==> config.mk <==
export PLATFORM = asap7
export DESIGN_NAME = pc_sequencer
export DESIGN_NICKNAME = d
export VERILOG_FILES = /design/src/rtl/sparc_pkg.sv /design/src/rtl/pc_next_sel.sv /design/src/rtl/pc_sequencer.sv
export SDC_FILE = /design/constraint.sdc
export NUM_CORES = 1
export LEC_CHECK = 0
export BUFFER_PORTS_ARGS = -buffer_cell BUFx2_ASAP7_75t_R
export CAP_MARGIN = 15
export CORE_UTILIZATION = 54
export CORNER = TC
export DETAILED_ROUTE_END_ITERATION = 10
export GPL_ROUTABILITY_DRIVEN = 0
export HOLD_SLACK_MARGIN = 6.0
export PLACE_DENSITY = 0.82
export SLEW_MARGIN = 40
export SYNTH_ARGS = -nofsm -noshare
export SYNTH_HDL_FRONTEND = slang
export SYNTH_SLANG_ARGS = --single-unit
==> constraint.sdc <==
# times in ps, capacitances in fF
create_clock -name clk -period 415 [get_ports clk]
set_clock_uncertainty 5 [all_clocks]
set_input_delay 83 -clock clk [delete_from_list [all_inputs] [get_ports clk]]
set_output_delay 83 -clock clk [all_outputs]
set_load 0.5 [all_outputs]
==> src/rtl/sparc_pkg.sv <==
// Shared types and constants for the SPARC-style PC sequencer.
// Provides the sequencer state encoding, the word/instruction sizes, and a
// helper that flags an instruction address whose low two bits are not zero.
package sparc_pkg;

  localparam int WORD_W     = 32;
  localparam int INST_BYTES = 4;

  typedef enum logic [1:0] {
    S_BOOT   = 2'd0,
    S_RUN    = 2'd1,
    S_SQUASH = 2'd2,
    S_TRAP   = 2'd3
  } state_t;

  // Only the low two bits decide alignment of an instruction address.
  function automatic logic is_misaligned(input logic [1:0] addr_lsbs);
    return addr_lsbs != 2'b00;
  endfunction

endpackage

==> src/rtl/pc_next_sel.sv <==
// pc_next_sel: combinational next-state selection for the PC/nPC pair.
// Ports: current pc/npc/state/misalign in, branch and trap requests in,
//        next pc/npc/state/inst_valid/misalign out. No storage here.
// Optional trap support is compiled in with PC_SEQ_TRAP_EN.
module pc_next_sel
  import sparc_pkg::*;
#(
  parameter logic [WORD_W-1:0] PC_INC   = 32'(INST_BYTES),
  parameter logic [WORD_W-1:0] TBR_BASE = 32'h0000_1000
) (
  input  state_t            state_q,
  input  logic [WORD_W-1:0] pc_q,
  input  logic [WORD_W-1:0] npc_q,
  input  logic              misalign_q,
  input  logic              br_valid,
  input  logic              br_taken,
  input  logic              br_always,
  input  logic              br_annul,
  input  logic [WORD_W-1:0] br_target,
  input  logic              trap_req,
  input  logic [7:0]        trap_type,
  output state_t            state_d,
  output logic [WORD_W-1:0] pc_d,
  output logic [WORD_W-1:0] npc_d,
  output logic              inst_valid_d,
  output logic              misalign_d
);

  logic              trap_take;
  logic [WORD_W-1:0] trap_vec;
  logic [WORD_W-1:0] seq_npc;
  logic              redirect;
  logic              annul_slot;

`ifdef PC_SEQ_TRAP_EN
  assign trap_take = trap_req;
  assign trap_vec  = TBR_BASE | {20'b0, trap_type, 4'b0000};
`else
  logic unused_trap;
  assign trap_take   = 1'b0;
  assign trap_vec    = '0;
  assign unused_trap = ^{trap_req, trap_type, TBR_BASE};
`endif

  assign seq_npc  = npc_q + PC_INC;  // wraps modulo 2^32 by width
  assign redirect = br_valid & br_taken;
  // SPARC annul: untaken conditional or any unconditional CTI with a=1
  // kills the delay slot; a taken conditional with a=1 still executes it.
  assign annul_slot = br_valid & br_annul & (~br_taken | br_always);

  always_comb begin
    state_d      = state_q;
    pc_d         = pc_q;
    npc_d        = npc_q;
    inst_valid_d = 1'b0;
    misalign_d   = misalign_q;
    if (trap_take) begin
      // Flush: discard any pending CTI, vector to the trap table.
      state_d    = S_TRAP;
      pc_d       = trap_vec;
      npc_d      = trap_vec + PC_INC;
      misalign_d = 1'b0;
    end else begin
      case (state_q)
        // Boot and trap entry hold pc so the first instruction issues next.
        S_BOOT, S_TRAP: begin
          state_d      = S_RUN;
          inst_valid_d = 1'b1;
        end
        S_RUN: begin
          pc_d = npc_q;
          if (redirect) begin
            npc_d      = br_target;
            misalign_d = is_misaligned(br_target[1:0]);
          end else begin
            npc_d      = seq_npc;
            misalign_d = 1'b0;
          end
          if (annul_slot) begin
            state_d      = S_SQUASH;
            inst_valid_d = 1'b0;
          end else begin
            state_d      = S_RUN;
            inst_valid_d = 1'b1;
          end
        end
        S_SQUASH: begin
          // The slot instruction is dead, so its CTI inputs are ignored.
          state_d      = S_RUN;
          pc_d         = npc_q;
          npc_d        = seq_npc;
          misalign_d   = 1'b0;
          inst_valid_d = 1'b1;
        end
        default: begin
          state_d = S_BOOT;
        end
      endcase
    end
  end

endmodule

==> src/rtl/pc_sequencer.sv <==
// pc_sequencer: SPARC-style PC/nPC holder with delay-slot and annul handling.
// Ports: clk/reset (async active-high), stall, br_* from the branch unit,
//        trap_req/trap_type (used only with PC_SEQ_TRAP_EN), pc/npc/inst_valid/misalign out.
// Branch resolved in cycle N reaches pc in N+2; stall freezes every register.
module pc_sequencer
  import sparc_pkg::*;
#(
  parameter logic [WORD_W-1:0] RESET_PC = 32'h0000_0000,
  parameter logic [WORD_W-1:0] PC_INC   = 32'(INST_BYTES),
  parameter logic [WORD_W-1:0] TBR_BASE = 32'h0000_1000
) (
  input  logic              clk,
  input  logic              reset,
  input  logic              stall,
  input  logic              br_valid,
  input  logic              br_taken,
  input  logic              br_always,
  input  logic              br_annul,
  input  logic [WORD_W-1:0] br_target,
  input  logic              trap_req,
  input  logic [7:0]        trap_type,
  output logic [WORD_W-1:0] pc,
  output logic [WORD_W-1:0] npc,
  output logic              inst_valid,
  output logic              misalign
);

  state_t            state_q, state_d;
  logic [WORD_W-1:0] pc_q, pc_d;
  logic [WORD_W-1:0] npc_q, npc_d;
  logic              inst_valid_q, inst_valid_d;
  logic              misalign_q, misalign_d;

  pc_next_sel #(
    .PC_INC   (PC_INC),
    .TBR_BASE (TBR_BASE)
  ) u_next_sel (
    .state_q      (state_q),
    .pc_q         (pc_q),
    .npc_q        (npc_q),
    .misalign_q   (misalign_q),
    .br_valid     (br_valid),
    .br_taken     (br_taken),
    .br_always    (br_always),
    .br_annul     (br_annul),
    .br_target    (br_target),
    .trap_req     (trap_req),
    .trap_type    (trap_type),
    .state_d      (state_d),
    .pc_d         (pc_d),
    .npc_d        (npc_d),
    .inst_valid_d (inst_valid_d),
    .misalign_d   (misalign_d)
  );

  always_ff @(posedge clk or posedge reset) begin
    if (reset) begin
      state_q      <= S_BOOT;
      pc_q         <= RESET_PC;
      npc_q        <= RESET_PC + PC_INC;
      inst_valid_q <= 1'b0;
      misalign_q   <= 1'b0;
    end else if (!stall) begin
      state_q      <= state_d;
      pc_q         <= pc_d;
      npc_q        <= npc_d;
      inst_valid_q <= inst_valid_d;
      misalign_q   <= misalign_d;
    end
  end

  assign pc         = pc_q;
  assign npc        = npc_q;
  assign inst_valid = inst_valid_q;
  assign misalign   = misalign_q;

endmodule
==> results of run 1 <==
[final cells by class]
| cell class | instances | share of cell area [%] |
|---|---|---|
| clock inverter | 2 | 0.235 |
| inverter | 72 | 4.63 |
| timing repair buffer | 113 | 12.5 |
| clock buffer | 14 | 2.32 |
| multi-input combinational | 241 | 35.7 |
| tap | 74 | 3.16 |
| sequential | 67 | 37.1 |
| tie | 67 | 4.29 |
[cells in the mapped netlist, types with 9 or more instances]
cell type,count
AND3x1_ASAP7_75t_R,14
AO21x1_ASAP7_75t_R,57
AO32x1_ASAP7_75t_R,10
BUFx2_ASAP7_75t_R,27
DFFASRHQNx1_ASAP7_75t_R,67
INVx1_ASAP7_75t_R,72
OA211x2_ASAP7_75t_R,10
OA21x2_ASAP7_75t_R,43
OA22x2_ASAP7_75t_R,9
OAI21x1_ASAP7_75t_R,9
OR3x1_ASAP7_75t_R,21
OR4x1_ASAP7_75t_R,10
[kinds of logic (layout without fill, tap and decap cells)]
kind of cell / after synthesis / in the layout
xor+xnor: 1 / 1
simple gates: 91 / 91
other cells: 1 / 67
buf+inv: 101 / 201
flops: 67 / 67
compound gates: 149 / 149
[registers in the layout, indices dropped and copies added (netlist names)]
signal    count
npc          32
pc           32
state_q       2
misalign      1
[how the worst min path moves through the flow]
| stage | end | slack, ps | cells after the start |
|---|---|---|---|
| 3_5_place_dp | pc[4] | 54 | 1 |
| 6_report | state_q[0] | 21 | 2 |
| 5_1_grt | state_q[0] | 14 | 2 |
| 3_3_place_gp | pc[4] | 54 | 1 |
| 4_1_cts | state_q[0] | 20 | 2 |
| 2_1_floorplan | pc[4] | 51 | 1 |
[worst reg2reg max path: cells and delay by family (launching register included)]
family	cells	stage delay, ps
AND/OR/NAND/NOR	5	245
flip-flops	1	82
[power by group through the flow]
stage	Combinational, mW	Sequential [mW]	Clock [mW]
2_1_floorplan	0.185	0.281	0
6_report	0.264	0.282	0.138
3_3_place_gp	0.261	0.286	0
4_1_cts	0.265	0.281	0.137
5_1_grt	0.279	0.285	0.143
3_5_place_dp	0.264	0.287	0
[routing by layer]
layer | part of all wire (%) | wire [um] | vias to the layer above | GRT usage, %
M1 | - | - | 1673 | -
M2 | 34 | 427 | 2428 | 23.0
M3 | 48 | 599 | 397 | 20.8
M4 | 13 | 167 | 78 | 3.86
M5 | 4.7 | 59 | 0 | 3.80
M6 | 0 | 0 | 0 | 0
M7 | 0 | 0 | - | 0
[per-stage QoR]
stage               hold slack, ps  power [mW]  util (%)  cells
global route                  14.3       0.707      68.1    650
floorplan                     51.2       0.466         -    476
CTS                           19.8       0.684      68.1    650
global placement              53.6       0.546      66.4    634
finish                        21.0       0.683      68.1    650
detailed placement            54.5       0.551      66.4    634
==> reports/qor_table.md, run 1 <==
| Item | Reported |
|:---|:---|
| Run status | completed |
| Required time of the critical path | 457 ps |
| Start point of the critical path | npc[4] |
| Sum of buffers and inverters on the critical path | 0 |
| Distinct cell type count after synthesis | 30 |
| Quantity of hold-fixing buffers added after cts | 0 |
| Combined global-route utilization of all metal layers | 10.5% |
| Syn_area_per_cell | 0.135 um^2 |
| Final instance area | 68.4 um^2 |
| Max Freq | 2850 MHz |
| Total routed wirelength | 1250 um |
| Minimum setup slack among reg-to-reg paths | 64 ps |
| Yosys synthesis warning count | 1 |
| Standard cell core area | 100 um^2 |
| Number of instances in the synthesized netlist | 410 |
| Final HPWL DP | 894 um |
| Worst hold path type | primary input to flip-flop |
| Dominant combinational cell family by area after synthesis | compound AO/OA/AOI/OAI gates |
| Cell types occupying the most area after synthesis | DFFASRHQNx1_ASAP7_75t_R (46%), AO21x1_ASAP7_75t_R (9.0%), OA21x2_ASAP7_75t_R (7.9%) |
| Sw Pwr | 229 uW |
| Cell-by-cell listing of the critical path | OR5x1, OR2x2, OR5x1, NAND3x1, AND3x1 |
| Die footprint | 147 um^2 |
| Multi-input combinational cell area | 24.4 um^2 |
| Seq cells post-synth | 67 |
| HP Start | stall |
| Number of nets with antenna violations after routing | 0 |
| Syn Std Cell Area | 55.3 um^2 |
| Post-place setup slack | 70.6 ps |
| Cell family with most CP delay | simple AND/OR/NAND/NOR gates |
| Effective utilization at floorplan | 55.1% |
| Worst-case setup margin in the final layout | 64.2 ps |
| Primary flip-flop cell chosen by synthesis mapping | DFFASRHQNx1_ASAP7_75t_R |
| Violation count after the first detailed-route iteration | 157 |
| Deepest clock path buffer count | 2 |
| Count of pins on the block boundary | 114 |
| Fraction of registers with async set/reset | 100% |
| PostCTS Resize Cnt | 0 |
| Post-synth top area share | 45.9% |
| Total Negative Setup Slacks | 0 ps |
| Maxcap violations | 0 |
| TritonCTS clock tree | done |
| Setup repair bufs after CTS | 0 |
| # DRC | 0 |
| Power per Cell Area | 9990 mW/mm^2 |
| Proportion of power drawn by flip-flops and latches | 41.3% |
| Via density per instance | 7.04 |
| Largest incremental delay on the critical path | 82 ps |
| Leading area contributor after synthesis | DFFASRHQNx1_ASAP7_75t_R |
| Num Clock Sinks | 67 |
| Actual slew at the worst max-slew pin | 131 ps |
| Clock-pin slew of the registers on the worst-case setup and hold paths | 34 ps |
| Critical-path cell with the highest stage delay | DFFASRHQNx1_ASAP7_75t_R |
| Xor/xnor cell area share of the yosys netlist | 0.290% |
| Vias after detailed routing | 4,576 |
| Post-route clock period utilization | 84.5% |
| Total CTS buffers | 9 |
| Combinational group share of total power | 38.6% |
| Row count | 37 |
| Leading cell types in the layout, fill and taps excluded | BUFx2_ASAP7_75t_R (113), INVx1_ASAP7_75t_R (71), DFFASRHQNx1_ASAP7_75t_R (67), TIEHIx1_ASAP7_75t_R (67), AO21x1_ASAP7_75t_R (57) |
| CP Data Arrival Time | 393 ps |
| Crit-path most repeated cell | OR5x1_ASAP7_75t_R |
| Vias in the first global route | 4,280 |
| Endpoint class of the critical path | flip-flop |
| Commonest non-fill, non-tap cell in the layout | BUFx2_ASAP7_75t_R |
| Clk root buf | BUFx2_ASAP7_75t_R |
| Total area of sequential cells | 25.4 um^2 |
| Worst r2r dst | npc[19] |
| Max FO, Critical Path | 11 |
| Post-synthesis adder-cell area fraction | 0% |
| Max-Slew Margin vs Limit | 59.0% |
| Simple-gate area share of the yosys netlist | 15.8% |
| Max H-tree Level | 3 |
| Maximum number of pins on one net before global-route repair | 42 |
| Worst reg2reg path startpoint | npc[4] |
| RSZ-0062 raised after global routing | no |
| Final Critical Period | 351 ps |
| Port-buffer cells | 104 |
| Chip Height | 12.1 um |
| Antenna fix cells | 0 |
| Type of the setup path with the least slack | flip-flop to flip-flop |
| Crit path to | npc[19] |
| Remaining global-route overflow | 0 |
| Leakage power of the design | 45.1 nW |
| Insertion delay to the later sink of the worst-skew pair | 65 ps |
| Critical path depth | 5 |
| Net count reported at finish | 619 |
| Switching power share of the total | 33.6% |
| Internal power | 454 uW |
| Avg WL per Cell | 1.93 um |
| Clock group share of total power | 20.1% |
| Final hold violation count | 0 |
| Fraction of final layout cells sized beyond drive strength 1 | 36.5% |
| Worst reg2reg path depth | 5 |
| Die boundary width | 12.1 um |
| Placed inst area | 66.6 um^2 |
| Worst IR Drop VDD | 0.00392 V |
| Number of setup violations in the final report | 0 |
| Wire length of the first global-routing pass | 2000 um |
| Router iterations before antenna repair | 4 |
| Fraction of the mapped netlist area in compound gates | 28.1% |
| Area growth, synth to finish | 23.7% |
| Startpoint Class | flip-flop |
| Count of pins over their slew limit | 0 |
| Post-synthesis sequential area ratio | 45.9% |
| Filler Cells Inserted | 569 |
No activity file was read; power rests on OpenSTA's default activity.
==> run 2, diff against run 1 <==
--- a/config.mk
+++ b/config.mk
@@ -7,12 +7,12 @@
 export LEC_CHECK = 0
 export BUFFER_PORTS_ARGS = -buffer_cell BUFx2_ASAP7_75t_R
 export CAP_MARGIN = 15
-export CORE_UTILIZATION = 54
+export CORE_UTILIZATION = 49
 export CORNER = TC
 export DETAILED_ROUTE_END_ITERATION = 10
 export GPL_ROUTABILITY_DRIVEN = 0
 export HOLD_SLACK_MARGIN = 6.0
-export PLACE_DENSITY = 0.82
+export PLACE_DENSITY = 0.78
 export SLEW_MARGIN = 40
 export SYNTH_ARGS = -nofsm -noshare
 export SYNTH_HDL_FRONTEND = slang
==> constraint.sdc (replaced) <==
# times in ps, capacitances in fF
create_clock -name clk -period 285 [get_ports clk]
set_clock_uncertainty 5 [all_clocks]
set_input_delay 57 -clock clk [delete_from_list [all_inputs] [get_ports clk]]
set_output_delay 57 -clock clk [all_outputs]
set_load 0.5 [all_outputs]
==> reports/qor_table.md, run 2 (synthesis gave the netlist of run 1 again) <==
| Item | Reported |
|:---|:---|
| Run status | complete, but fails checks |
| Violated checks | negative setup slack |
| Switching power share of the total | 33.5% |
| Combinational group share of total power | 45.1% |
| TritonCTS clock tree | done |
| CP Data Arrival Time | 353 ps |
| Combined global-route utilization of all metal layers | 10.4% |
| Filler Cells Inserted | 639 |
| Remaining global-route overflow | 0 |
| Post-route clock period utilization | 106% |
| Final Critical Period | 301 ps |
| Cell family with most CP delay | simple AND/OR/NAND/NOR gates |
| Total routed wirelength | 1350 um |
| Start point of the critical path | npc[6] |
| Non-Filler Instances | 701 |
| Antenna fix cells | 0 |
| Total Negative Setup Slacks | -133 ps |
| Violation count after the first detailed-route iteration | 136 |
| Cell-by-cell listing of the critical path | OR5x1, OR2x2, OR4x2, OA211x2, OR3x1 |
| Vias in the first global route | 4,501 |
| Critical-path cell with the highest stage delay | DFFASRHQNx1_ASAP7_75t_R |
| Router iterations before antenna repair | 4 |
| Worst-case setup margin in the final layout | -15.8 ps |
| Proportion of power drawn by flip-flops and latches | 38.3% |
| Type of the setup path with the least slack | flip-flop to flip-flop |
| Total CTS buffers | 9 |
| Number of setup violations in the final report | 17 |
| Total area of sequential cells | 25.4 um^2 |
| Max Freq | 3320 MHz |
| Clock-pin slew of the registers on the worst-case setup and hold paths | 32 ps |
| Sum of buffers and inverters on the critical path | 0 |
| Wire length of the first global-routing pass | 2150 um |
| Max-Slew Margin vs Limit | 64.4% |
| Power per Cell Area | 14,000 mW/mm^2 |
| Net count reported at finish | 666 |
| Row count | 39 |
| Post-place setup slack | -14.0 ps |
| Multi-input combinational cell area | 24.6 um^2 |
| Number of nets with antenna violations after routing | 0 |
| Endpoint class of the critical path | flip-flop |
| Required time of the critical path | 338 ps |
| Die footprint | 159 um^2 |
| Via density per instance | 6.87 |
| Final HPWL DP | 1010 um |
| # DRC | 0 |
| Worst hold path type | primary input to async pin |
| Insertion delay to the later sink of the worst-skew pair | 64 ps |
| Minimum setup slack among reg-to-reg paths | -16 ps |
| Startpoint Class | flip-flop |
| Count of pins on the block boundary | 114 |
| RSZ-0062 raised after global routing | yes |
| Worst IR Drop VDD | 0.00769 V |
| Effective utilization at floorplan | 49.6% |
| Max H-tree Level | 3 |
| Chip Height | 12.6 um |
| Clock group share of total power | 16.5% |
| Maxcap violations | 0 |
| Deepest clock path buffer count | 2 |
| Avg WL per Cell | 1.92 um |
| Num Clock Sinks | 67 |
| Commonest non-fill, non-tap cell in the layout | BUFx2_ASAP7_75t_R |
| Fraction of final layout cells sized beyond drive strength 1 | 41.7% |
| Die boundary width | 12.6 um |
| Count of pins over their slew limit | 0 |
| Cell count after placement | 678 |
| Vias after detailed routing | 4,814 |
| Port-buffer cells | 104 |
| Max FO, Critical Path | 6 |
| Worst reg2reg path startpoint | npc[6] |
| Standard cell core area | 111 um^2 |
| Largest incremental delay on the critical path | 66 ps |
| Actual slew at the worst max-slew pin | 114 ps |
| Maximum number of pins on one net before global-route repair | 32 |
| Leading cell types in the layout, fill and taps excluded | BUFx2_ASAP7_75t_R (121), INVx1_ASAP7_75t_R (71), DFFASRHQNx1_ASAP7_75t_R (67), TIEHIx1_ASAP7_75t_R (67), AO21x1_ASAP7_75t_R (57) |
| Internal power | 674 uW |
| Sw Pwr | 340 uW |
| Area growth, synth to finish | 31.2% |
| Clk root buf | BUFx2_ASAP7_75t_R |
| Final hold violation count | 0 |
| Leakage power of the design | 51.8 nW |
| Final Power | 1.01 mW |
-- run 2: changes by cell type in the layout (fill, tap and decap cells not counted), sizes merged --
cell  before  now
BUF      127  175
INV       74   73
-- run 2: stage by stage --
step,area [um^2],utilization [%],hold WS [ps]
after floorplan,58.3,-,48.4
after CTS,72.1,64.7,6.27
after global routing,72.5,65.1,6.67
final,72.5,65.1,10.6
after detailed placement,70.4,63.2,53.5
after global placement,70.4,63.2,53.5
-- run 2: area by class of cell --
cell class              instances  area share (%)
flip-flops and latches         67            35.0
clock inverters                 1           0.101
inverters                      72            4.36
multi-input cells             241            33.9
clock buffers                  15            1.83
repair buffers                160            17.6
tie cells                      67            4.04
well taps                      78            3.14
-- run 2: power by group through the flow --
stage	clock network (mW)	logic, mW	registers, mW
after floorplan	0	0.272	0.408
after global placement	0	0.444	0.396
after detailed placement	0	0.450	0.397
after CTS	0.169	0.456	0.389
after global routing	0.179	0.484	0.393
final	0.168	0.457	0.389
-- run 2: worst reg2reg max path, stage by stage, from the launching register on --
cell,delay (ps)
DFFASRHQNx1_ASAP7_75t_R,66
OR5x1_ASAP7_75t_R,65
OR2x2_ASAP7_75t_R,39
OR4x2_ASAP7_75t_R,54
OA211x2_ASAP7_75t_R,38
OR3x1_ASAP7_75t_R,30
-- run 2: repair_timing --
item	4_1_cts	5_1_grt
hold buffers	2	2
setup endpoints to repair	17	20
setup buffers	1	2
hold endpoints to repair	2	2
gates cloned	0	0
resized for setup	1	3
pin swaps	7	4
-- run 2: routing by layer --
layer	routed length, um	track usage (%)	up-vias
M4	152	2.84	86
M5	60	3.98	2
M3	673	21.0	397
M6	0	0	0
M1	-	-	1767
M2	461	23.1	2562
M7	0	0	-
-- run 2: path summary, 6_finish.rpt --
kind / depth (start not counted) / end
worst min register to register: 1 / pc[4]
min in group clk: 3 / state_q[0]
worst min-delay path: 2 / npc[3]
worst max-delay path: 5 / npc[30]
worst max register to register: 5 / npc[30]
max in group asynchronous: 3 / pc[25]
==> run 3, diff against run 2 <==
--- a/config.mk
+++ b/config.mk
@@ -12,7 +12,7 @@
 export DETAILED_ROUTE_END_ITERATION = 10
 export GPL_ROUTABILITY_DRIVEN = 0
 export HOLD_SLACK_MARGIN = 6.0
-export PLACE_DENSITY = 0.78
+export PLACE_DENSITY = 0.83
 export SLEW_MARGIN = 40
 export SYNTH_ARGS = -nofsm -noshare
 export SYNTH_HDL_FRONTEND = slang
==> reports/qor_table.md, run 3 (synthesis gave the netlist of run 1 again) <==
| Item | Reported |
|:---|:---|
| Cell-by-cell listing of the critical path | OR5x1, BUFx6f, OR3x1, OR4x1, OR3x1, OA211x2 |
| Max H-tree Level | 3 |
| Final Power | 1.05 mW |
| Total Negative Setup Slacks | -19.3 ps |
| Avg WL per Cell | 1.86 um |
| Port-buffer cells | 104 |
| Vias after detailed routing | 4,728 |
| Count of pins on the block boundary | 114 |
| Count of pins over their slew limit | 0 |
| Wire length of the first global-routing pass | 2120 um |
| Maxcap violations | 0 |
| Via density per instance | 6.68 |
| CP Data Arrival Time | 346 ps |
| Num Clock Sinks | 67 |
| Final HPWL DP | 993 um |
| Router iterations before antenna repair | 4 |
| Required time of the critical path | 339 ps |
| Worst hold path type | primary input to flip-flop |
| Clock-pin slew of the registers on the worst-case setup and hold paths | 33 ps |
| Actual slew at the worst max-slew pin | 96.2 ps |
| Deepest clock path buffer count | 2 |
| Worst-case setup margin in the final layout | -7.54 ps |
| Final instance area | 73.6 um^2 |
| Vias in the first global route | 4,408 |
| Placed inst area | 70.8 um^2 |
| GRT Max-Usage Layer | M2 |
| # DRC | 0 |
| Number of nets with antenna violations after routing | 0 |
| Post-route clock period utilization | 103% |
| Number of setup violations in the final report | 5 |
| Final Critical Period | 293 ps |
| Power per Cell Area | 14,300 mW/mm^2 |
| Routed M2 length | 469 um |
| Max Freq | 3420 MHz |
| Standard cell core area | 111 um^2 |
| Largest incremental delay on the critical path | 65 ps |
| Die footprint | 159 um^2 |
| Maximum number of pins on one net before global-route repair | 31 |
| Remaining global-route overflow | 0 |
| Effective utilization at floorplan | 49.6% |
| Chip Height | 12.6 um |
| Total CTS buffers | 9 |
| M4 Usage GRT | 3.38% |
| Startpoint Class | flip-flop |
| Crit-path most repeated cell | OR3x1_ASAP7_75t_R |
| Worst IR Drop VDD | 0.00632 V |
| Antenna fix cells | 0 |
| Combined global-route utilization of all metal layers | 10.1% |
| Area growth, synth to finish | 33.1% |
| Final hold violation count | 0 |
| Total routed wirelength | 1320 um |
| Detailed-routed wire length on M3 | 601 um |
| Max-Slew Margin vs Limit | 69.9% |
| Leakage power of the design | 53.8 nW |
| Routing usage on M3 | 18.5% |
| Final core utilization | 66.1% |
| Sum of buffers and inverters on the critical path | 1 |
| Type of the setup path with the least slack | flip-flop to flip-flop |
| Critical-path cell with the highest stage delay | DFFASRHQNx1_ASAP7_75t_R |
| M4 wirelength from detailed routing | 191 um |
| Fraction of final layout cells sized beyond drive strength 1 | 42.4% |
| Row count | 39 |
| Max FO, Critical Path | 4 |
| Leading cell types in the layout, fill and taps excluded | BUFx2_ASAP7_75t_R (119), INVx1_ASAP7_75t_R (70), DFFASRHQNx1_ASAP7_75t_R (67), TIEHIx1_ASAP7_75t_R (67), AO21x1_ASAP7_75t_R (57) |
| Cell family with most CP delay | simple AND/OR/NAND/NOR gates |
| TritonCTS clock tree | done |
| Worst hold slack after final layout | 13.8 ps |
| Die boundary width | 12.6 um |
| Run status | complete, but fails checks |
| Filler Cells Inserted | 569 |
| Violation count after the first detailed-route iteration | 177 |
| GR Layer Usage M2 | 24.3% |
| Clk root buf | BUFx2_ASAP7_75t_R |
| Violated checks | negative setup slack |
| Endpoint class of the critical path | flip-flop |
| Commonest non-fill, non-tap cell in the layout | BUFx2_ASAP7_75t_R |
| Net count reported at finish | 674 |
| Insertion delay to the later sink of the worst-skew pair | 64 ps |
| RSZ-0062 raised after global routing | yes |
## run 3: power by group
group          internal, mW  total (mW)  switching [mW]
Combinational         0.257       0.467           0.210
Clock                0.0991       0.194          0.0945
Sequential            0.352       0.388          0.0363
## run 3: worst paths after layout
check / start / endpoint / slack [ps] / depth (start not counted)
max: npc[5] / npc[12] / -8 / 6
min: stall / state_q[0] / 14 / 3
max reg2reg: npc[5] / npc[12] / -8 / 6
min reg2reg: pc[4] / pc[4] / 57 / 1
max in group asynchronous: reset / pc[6] / 166 / 4
min in group asynchronous: reset / pc[19] / 18 / 3
## run 3: cell type report
class | instances | area [um^2] | area share (%)
repair buffers | 168 | 13.7 | 18.6
tie cells | 67 | 2.93 | 3.98
flip-flops and latches | 67 | 25.4 | 34.5
clock buffers | 15 | 1.66 | 2.26
multi-input cells | 241 | 24.5 | 33.3
well taps | 78 | 2.27 | 3.09
inverters | 72 | 3.18 | 4.32
## run 3: tightest hold or removal path: stages
cell                 delay, ps
BUFx2_ASAP7_75t_R           13
BUFx2_ASAP7_75t_R           20
AOI21x1_ASAP7_75t_R         10
## run 3: metal layers
layer | share of wire, % | vias to the layer above
M7 | 0 | -
M6 | 0 | 0
M5 | 4.0 | 0
M4 | 15 | 72
M3 | 46 | 417
M2 | 36 | 2457
M1 | - | 1782
## run 3: per-stage QoR
stage	setup WS [ps]	cells
after floorplan	-29.9	476
after global placement	-9.77	681
after detailed placement	-11.4	681
after CTS	-6.13	701
after global routing	-10.4	708
final	-7.54	708
## run 3: timing repair
action,in CTS,in global routing
resized for setup,0,5
hold buffers,3,2
endpoints found under the hold margin,19,2
setup buffers,2,5
setup endpoints to repair,11,23
pin swaps,9,9
